File: config.mk
export PLATFORM = asap7
export DESIGN_NAME = sdm_seq_ctrl
export DESIGN_NICKNAME = d
export VERILOG_FILES = /design/src/rtl/sdm_seq_ctrl.sv
export SDC_FILE = /design/constraint.sdc
export NUM_CORES = 1
export LEC_CHECK = 0
export BUFFER_PORTS_ARGS = -buffer_cell BUFx2_ASAP7_75t_R
export CORE_MARGIN = 1
export CORE_UTILIZATION = 30
export CORNER = WC
export CTS_BUF_LIST = BUFx8_ASAP7_75t_R
export CTS_CLUSTER_SIZE = 40
export DETAILED_ROUTE_END_ITERATION = 6
export GPL_TIMING_DRIVEN = 0
export PLACE_DENSITY = 0.46
export SYNTH_ARGS = -nofsm -noshare
export SYNTH_HDL_FRONTEND = slang
export SYNTH_SLANG_ARGS = --single-unit
File: constraint.sdc
# times in ps, capacitances in fF
create_clock -name clk -period 449 [get_ports clk]
set_input_delay 22.45 -clock clk [delete_from_list [all_inputs] [get_ports clk]]
set_output_delay 22.45 -clock clk [all_outputs]
set_load 5 [all_outputs]
File: src/rtl/sdm_seq_ctrl.sv
// sdm_seq_ctrl: start-up and update sequencer for a 3-stage MASH sigma-delta
// modulator. The sequencer buffers one fractional word behind a valid/ready
// handshake. On enable it holds the modulator in clear with zero input, then
// releases the clear and waits for the pipeline to settle. In steady state it
// applies each new word on a single clean clock edge. All outputs are
// registered except cfg_ready, which is a direct function of the pending flop.
module sdm_seq_ctrl #(
    parameter int W          = 10,
    parameter int FLUSH_CYC  = 8,
    parameter int SETTLE_CYC = 4
) (
    input  logic         clk,
    input  logic         rstn,
    input  logic         en,
    input  logic         cfg_valid,
    input  logic [W-1:0] cfg_frac,
    output logic         cfg_ready,
    output logic [W-1:0] sdm_din,
    output logic         sdm_clr_n,
    output logic         sdm_out_valid,
    output logic         upd_pulse,
    output logic [7:0]   upd_cnt,
    output logic [1:0]   state
);

    typedef enum logic [1:0] {
        ST_IDLE   = 2'd0,
        ST_FLUSH  = 2'd1,
        ST_SETTLE = 2'd2,
        ST_RUN    = 2'd3
    } state_t;

    localparam logic [7:0] FLUSH_INIT  = 8'(FLUSH_CYC - 1);
    localparam logic [7:0] SETTLE_INIT = 8'(SETTLE_CYC - 1);

    state_t         r_state;
    state_t         w_state_nxt;
    logic [7:0]     r_cnt;
    logic [7:0]     w_cnt_nxt;
    logic           r_pending;
    logic           w_pending_nxt;
    logic [W-1:0]   r_shadow;
    logic [W-1:0]   w_shadow_nxt;
    logic [W-1:0]   r_act_frac;
    logic [W-1:0]   w_act_frac_nxt;
    logic [W-1:0]   r_din;
    logic [W-1:0]   w_din_nxt;
    logic           r_clr_n;
    logic           w_clr_n_nxt;
    logic           r_out_valid;
    logic           w_out_valid_nxt;
    logic           r_upd_pulse;
    logic           w_upd_pulse_nxt;
    logic [7:0]     r_upd_cnt;
    logic [7:0]     w_upd_cnt_nxt;
    logic           w_accept;

    // The shadow register is free whenever nothing is pending.
    assign cfg_ready = ~r_pending;
    assign w_accept  = cfg_valid & ~r_pending;

    assign sdm_din       = r_din;
    assign sdm_clr_n     = r_clr_n;
    assign sdm_out_valid = r_out_valid;
    assign upd_pulse     = r_upd_pulse;
    assign upd_cnt       = r_upd_cnt;
    assign state         = r_state;

    // Next-state and next-output logic: handshake capture, then FSM sequencing.
    always_comb begin
        w_state_nxt     = r_state;
        w_cnt_nxt       = r_cnt;
        w_pending_nxt   = r_pending;
        w_shadow_nxt    = r_shadow;
        w_act_frac_nxt  = r_act_frac;
        w_din_nxt       = r_din;
        w_clr_n_nxt     = r_clr_n;
        w_out_valid_nxt = r_out_valid;
        w_upd_pulse_nxt = 1'b0;
        w_upd_cnt_nxt   = r_upd_cnt;

        // Accept and apply are mutually exclusive: accept needs pending=0,
        // apply needs pending=1, so the case below never fights this capture.
        if (w_accept) begin
            w_shadow_nxt  = cfg_frac;
            w_pending_nxt = 1'b1;
        end else begin
            w_shadow_nxt  = r_shadow;
        end

        case (r_state)
            ST_IDLE: begin
                w_clr_n_nxt     = 1'b0;
                w_din_nxt       = {W{1'b0}};
                w_out_valid_nxt = 1'b0;
                if (en) begin
                    w_state_nxt = ST_FLUSH;
                    w_cnt_nxt   = FLUSH_INIT;
                end else begin
                    w_state_nxt = ST_IDLE;
                    w_cnt_nxt   = 8'd0;
                end
            end

            ST_FLUSH: begin
                if (!en) begin
                    w_state_nxt     = ST_IDLE;
                    w_clr_n_nxt     = 1'b0;
                    w_din_nxt       = {W{1'b0}};
                    w_out_valid_nxt = 1'b0;
                    w_cnt_nxt       = 8'd0;
                end else if (r_cnt != 8'd0) begin
                    w_cnt_nxt = r_cnt - 8'd1;
                end else begin
                    // Release clear and present the first word on the same edge.
                    w_state_nxt = ST_SETTLE;
                    w_cnt_nxt   = SETTLE_INIT;
                    w_clr_n_nxt = 1'b1;
                    if (r_pending) begin
                        w_din_nxt       = r_shadow;
                        w_act_frac_nxt  = r_shadow;
                        w_pending_nxt   = 1'b0;
                        w_upd_pulse_nxt = 1'b1;
                        w_upd_cnt_nxt   = r_upd_cnt + 8'd1;
                    end else begin
                        w_din_nxt = r_act_frac;
                    end
                end
            end

            ST_SETTLE: begin
                // Words accepted here stay pending until RUN.
                if (!en) begin
                    w_state_nxt     = ST_IDLE;
                    w_clr_n_nxt     = 1'b0;
                    w_din_nxt       = {W{1'b0}};
                    w_out_valid_nxt = 1'b0;
                    w_cnt_nxt       = 8'd0;
                end else if (r_cnt != 8'd0) begin
                    w_cnt_nxt = r_cnt - 8'd1;
                end else begin
                    w_state_nxt     = ST_RUN;
                    w_out_valid_nxt = 1'b1;
                end
            end

            ST_RUN: begin
                // Disable has priority over an apply; the word stays pending.
                if (!en) begin
                    w_state_nxt     = ST_IDLE;
                    w_clr_n_nxt     = 1'b0;
                    w_din_nxt       = {W{1'b0}};
                    w_out_valid_nxt = 1'b0;
                    w_cnt_nxt       = 8'd0;
                end else if (r_pending) begin
                    w_din_nxt       = r_shadow;
                    w_act_frac_nxt  = r_shadow;
                    w_pending_nxt   = 1'b0;
                    w_upd_pulse_nxt = 1'b1;
                    w_upd_cnt_nxt   = r_upd_cnt + 8'd1;
                end else begin
                    w_din_nxt = r_din;
                end
            end

            default: begin
                w_state_nxt     = ST_IDLE;
                w_clr_n_nxt     = 1'b0;
                w_din_nxt       = {W{1'b0}};
                w_out_valid_nxt = 1'b0;
                w_cnt_nxt       = 8'd0;
            end
        endcase
    end

    // State, counter, handshake and registered output flops.
    always_ff @(posedge clk or negedge rstn) begin
        if (!rstn) begin
            r_state     <= ST_IDLE;
            r_cnt       <= 8'd0;
            r_pending   <= 1'b0;
            r_shadow    <= {W{1'b0}};
            r_act_frac  <= {W{1'b0}};
            r_din       <= {W{1'b0}};
            r_clr_n     <= 1'b0;
            r_out_valid <= 1'b0;
            r_upd_pulse <= 1'b0;
            r_upd_cnt   <= 8'd0;
        end else begin
            r_state     <= w_state_nxt;
            r_cnt       <= w_cnt_nxt;
            r_pending   <= w_pending_nxt;
            r_shadow    <= w_shadow_nxt;
            r_act_frac  <= w_act_frac_nxt;
            r_din       <= w_din_nxt;
            r_clr_n     <= w_clr_n_nxt;
            r_out_valid <= w_out_valid_nxt;
            r_upd_pulse <= w_upd_pulse_nxt;
            r_upd_cnt   <= w_upd_cnt_nxt;
        end
    end

endmodule

==> results.txt <==
----------------------------------------------------
[STA]
  Worst slack on hold paths ... 4.780 ps
  Post-layout minimum cycle time ... 428.7 ps
  Final Hold Violating Endpoints ... 0
  Summed negative setup slack over all endpoints ... 0 ps
  Slew at the pin closest to its max-slew limit ... 117.5 ps
  Min setup slack post-route ... 20.30 ps
  Setup repair after global routing missed its margin ... no
  Max Clock Freq ... 2333 MHz
  Total of endpoints with negative setup slack in the final report ... 0
  Share of the clock period used by the worst path after layout ... 0.9548
  Final worst clock skew ... 3.832 ps
  Final number of max-transition violations ... 0
  Normalized max-slew margin ... 0.6327

[Power]
  Worst ir drop on vdd ... 2261 uV
  Power density normalized to cell area ... 9002 nW/um^2
  Part of the power in the clock network ... 0.159
  NetSw ... 0.1783 mW
  Comb pwr share ... 0.468
  Post-layout total power ... 0.4762 mW
  Switching power as a share of total power ... 0.3743
  Part of the total power dissipated in sequential elements ... 0.374
  Power Internal ... 0.2974 mW
  Static Leakage ... 547.4 nW

[Global route]
  Wire length of the first global-routing pass ... 1.386 mm
  Vias in the first global route ... 2,709
  Global route total overflow ... 0
  GRT Overall Usage ... 0.05669
  Largest net degree at the start of global routing ... 21

[Worst setup path]
  Crit start category ... flip-flop
  Type of the worst setup path ... flip-flop to flip-flop
  Cell-by-cell trace of the critical path ... AND3x1 -> BUFx6f -> AOI211x1 -> BUFx6f -> OR3x1 -> OA211x2 -> BUFx6f
  Maximum fanout count along the critical path ... 10
  Worst setup EP type ... flip-flop
  Required arrival time at the worst endpoint ... 516 ps
  Slowest Stage Delay on Critical Path ... 106 ps
  Data arrival time of the critical path ... 496 ps
  Most used cell, CP ... BUFx6f_ASAP7_75t_R
  Reg-to-reg slack, setup ... 20 ps
  Slowest library cell on the worst path ... DFFASRHQNx1_ASAP7_75t_R

[Run]
  Number of max-cap violations ... 0

[Place]
  Post-DP Area ... 50.24 um^2
  Placed wire-length estimate ... 615.6 um
  Port-buffer cells ... 37
  Placed cells ... 451
  Minimum setup slack after placement ... 14.23 ps
  Last weighted congestion value of the routability-driven placer ... 0.5104

[Clocking]
  Root Buffer ... BUFx8_ASAP7_75t_R
  CTS max path bufs ... 2
  Skew-Pair Late Insertion Delay ... 72 ps
  Cts bufs inserted ... 5
  Number of levels the H-tree was split into ... 2
  Clock sink total ... 52
  Clock tree from TritonCTS ... built
  Clk pin slew, worst setup/hold paths ... 26 ps

[Floorplanning]
  Initial Utilization ... 0.3078
  Overall die height ... 13.87 um
  I/O Pins ... 38
  Horizontal die dimension ... 13.87 um
  Standard-cell row count ... 43
  Core footprint ... 137.3 um^2
  Die footprint ... 192.3 um^2

[Drt]
  Routed via count ... 2,839
  Mean number of vias per cell ... 5.964
  Count of TritonRoute iterations in the first routing pass ... 3
  Initial DRC Count ... 47
  Routed wire length ... 844 um
  Wire per inst ... 1.773 um
  Antenna viol nets, final ... 0
  DRC violations left ... 0

[Synthesis]
  Post-Syn Area per Cell ... 0.1537 um^2
  Synth Register Bits ... 52
  Count of cell types in the netlist ... 29
  Netlist area before placement ... 42.27 um^2
  Gate Count Post-Synth ... 275
  Sequential element share of the synthesized area ... 0.4664
  Post-synthesis cell type with the largest combined area ... DFFASRHQNx1_ASAP7_75t_R
  Yosys warning total ... 1
  Cell types with the largest area share after synthesis ... DFFASRHQNx1_ASAP7_75t_R (47%), AOI211x1_ASAP7_75t_R (5.8%), AND3x1_ASAP7_75t_R (5.6%)
  Top cell type's share of synthesized area ... 0.4664

[Final layout]
  Fraction of final layout cells sized beyond drive strength 1 ... 0.3538
  Area overhead of the layout relative to synthesis ... 25.15%
  Design Area, Final ... 52.90 um^2
  Most common library cell in the layout ignoring fill and taps ... BUFx2_ASAP7_75t_R
  Number of filler instances in the final layout ... 702
  Top library cells by usage in the layout, fill and taps aside ... BUFx2_ASAP7_75t_R (66), DFFASRHQNx1_ASAP7_75t_R (52), TIEHIx1_ASAP7_75t_R (52)
  Number of nets in the final layout ... 404
  Util after Layout ... 0.3853
  Inserted Diodes ... 0
  Final standard cell count with taps included and fillers excluded ... 476

[Worst hold path]
  Path class of the lowest-slack min-delay path ... input pin to flip-flop

[Outcome]
  Result of the run ... completed

----------------------------------------------------
## sequential cells by signal (all words and copies together) (netlist names)
register / count
upd_cnt: 8
r_pending: 1
r_act_frac: 10
sdm_clr_n: 1
sdm_din: 10
upd_pulse: 1
state: 2
r_cnt: 8
sdm_out_valid: 1
r_shadow: 10
## per-layer routing
metal	vias up	routed length (um)	GRT usage
M1	1100	-	-
M2	1615	371	0.1329
M3	100	406	0.1088
M4	24	49	0.02339
M5	0	17	0.01327
M6	0	0	0
M7	-	0	0
## cells in the mapped netlist
cell / number
AND4x2_ASAP7_75t_R: 1
OR4x1_ASAP7_75t_R: 5
XNOR2x2_ASAP7_75t_R: 8
OA21x2_ASAP7_75t_R: 9
INVx1_ASAP7_75t_R: 33
AND3x1_ASAP7_75t_R: 27
BUFx6f_ASAP7_75t_R: 16
NAND2x1_ASAP7_75t_R: 9
AO21x1_ASAP7_75t_R: 13
AOI211x1_ASAP7_75t_R: 14
AND5x2_ASAP7_75t_R: 1
NOR2x1_ASAP7_75t_R: 12
OR5x1_ASAP7_75t_R: 2
BUFx2_ASAP7_75t_R: 12
AO211x2_ASAP7_75t_R: 1
AND2x2_ASAP7_75t_R: 4
DFFASRHQNx1_ASAP7_75t_R: 52
OA22x2_ASAP7_75t_R: 1
AND4x1_ASAP7_75t_R: 1
BUFx8_ASAP7_75t_R: 1
OR3x1_ASAP7_75t_R: 15
OR2x2_ASAP7_75t_R: 2
TIEHIx1_ASAP7_75t_R: 1
BUFx3_ASAP7_75t_R: 1
XNOR2x1_ASAP7_75t_R: 2
INVx8_ASAP7_75t_R: 1
AO221x1_ASAP7_75t_R: 1
OA211x2_ASAP7_75t_R: 14
AOI21x1_ASAP7_75t_R: 16
## cells by family after synthesis
kind of cell           after synthesis  synth area share
XOR/XNOR                            10           0.03863
buffers and inverters               64            0.1197
AND/OR/NAND/NOR                     79            0.1725
AO/OA/AOI/OAI                       69            0.2018
flip-flops                          52            0.4664
other                                1          0.001035
## final timing paths
| path | startpoint | end | depth (start not counted) |
|---|---|---|---|
| setup / recovery | r_cnt[6] | sdm_din[2] | 7 |
| hold / removal | en | sdm_clr_n | 3 |
| setup reg to reg | r_cnt[6] | sdm_din[2] | 7 |
| hold reg to reg | r_act_frac[6] | r_act_frac[6] | 1 |
| max in group asynchronous | rstn | r_pending | 4 |
| min in group asynchronous | rstn | r_cnt[7] | 4 |
## power by group through the flow
stage / clock [mW] / combinational, mW / sequential, mW
after floorplan: 0 / 0.182 / 0.176
after global placement: 0 / 0.219 / 0.181
after detailed placement: 0 / 0.221 / 0.181
after CTS: 0.0786 / 0.223 / 0.179
after global routing: 0.0817 / 0.236 / 0.181
final: 0.0756 / 0.223 / 0.178
## area by class of cell
| type | count | area (um^2) | share of cell area |
|---|---|---|---|
| plain buffers | 30 | 3.470 | 0.06560 |
| clock buffers | 7 | 1.225 | 0.02315 |
| inverters | 34 | 1.589 | 0.03004 |
| multi-input cells | 158 | 17.57 | 0.3321 |
| flip-flops and latches | 52 | 19.71 | 0.3727 |
| well taps | 86 | 2.508 | 0.04741 |
| tie cells | 52 | 2.274 | 0.04300 |
| repair buffers | 57 | 4.549 | 0.08600 |
## critical path: cells and delay by family, from the launching register on
family                 cells  cell delay [ps]
and+or+nand+nor            2               96
AOI/OAI and AO/OA          2              108
buffers and inverters      3              112
DFF                        1              106
## what timing repair did
item / CTS / global route
setup buffers: 0 / 4
endpoints found under the hold margin: 27 / 0
gates resized for setup: 0 / 2
hold buffers: 14 / 0
setup endpoints to repair: 0 / 17
Power figures use the tool's default switching activity.
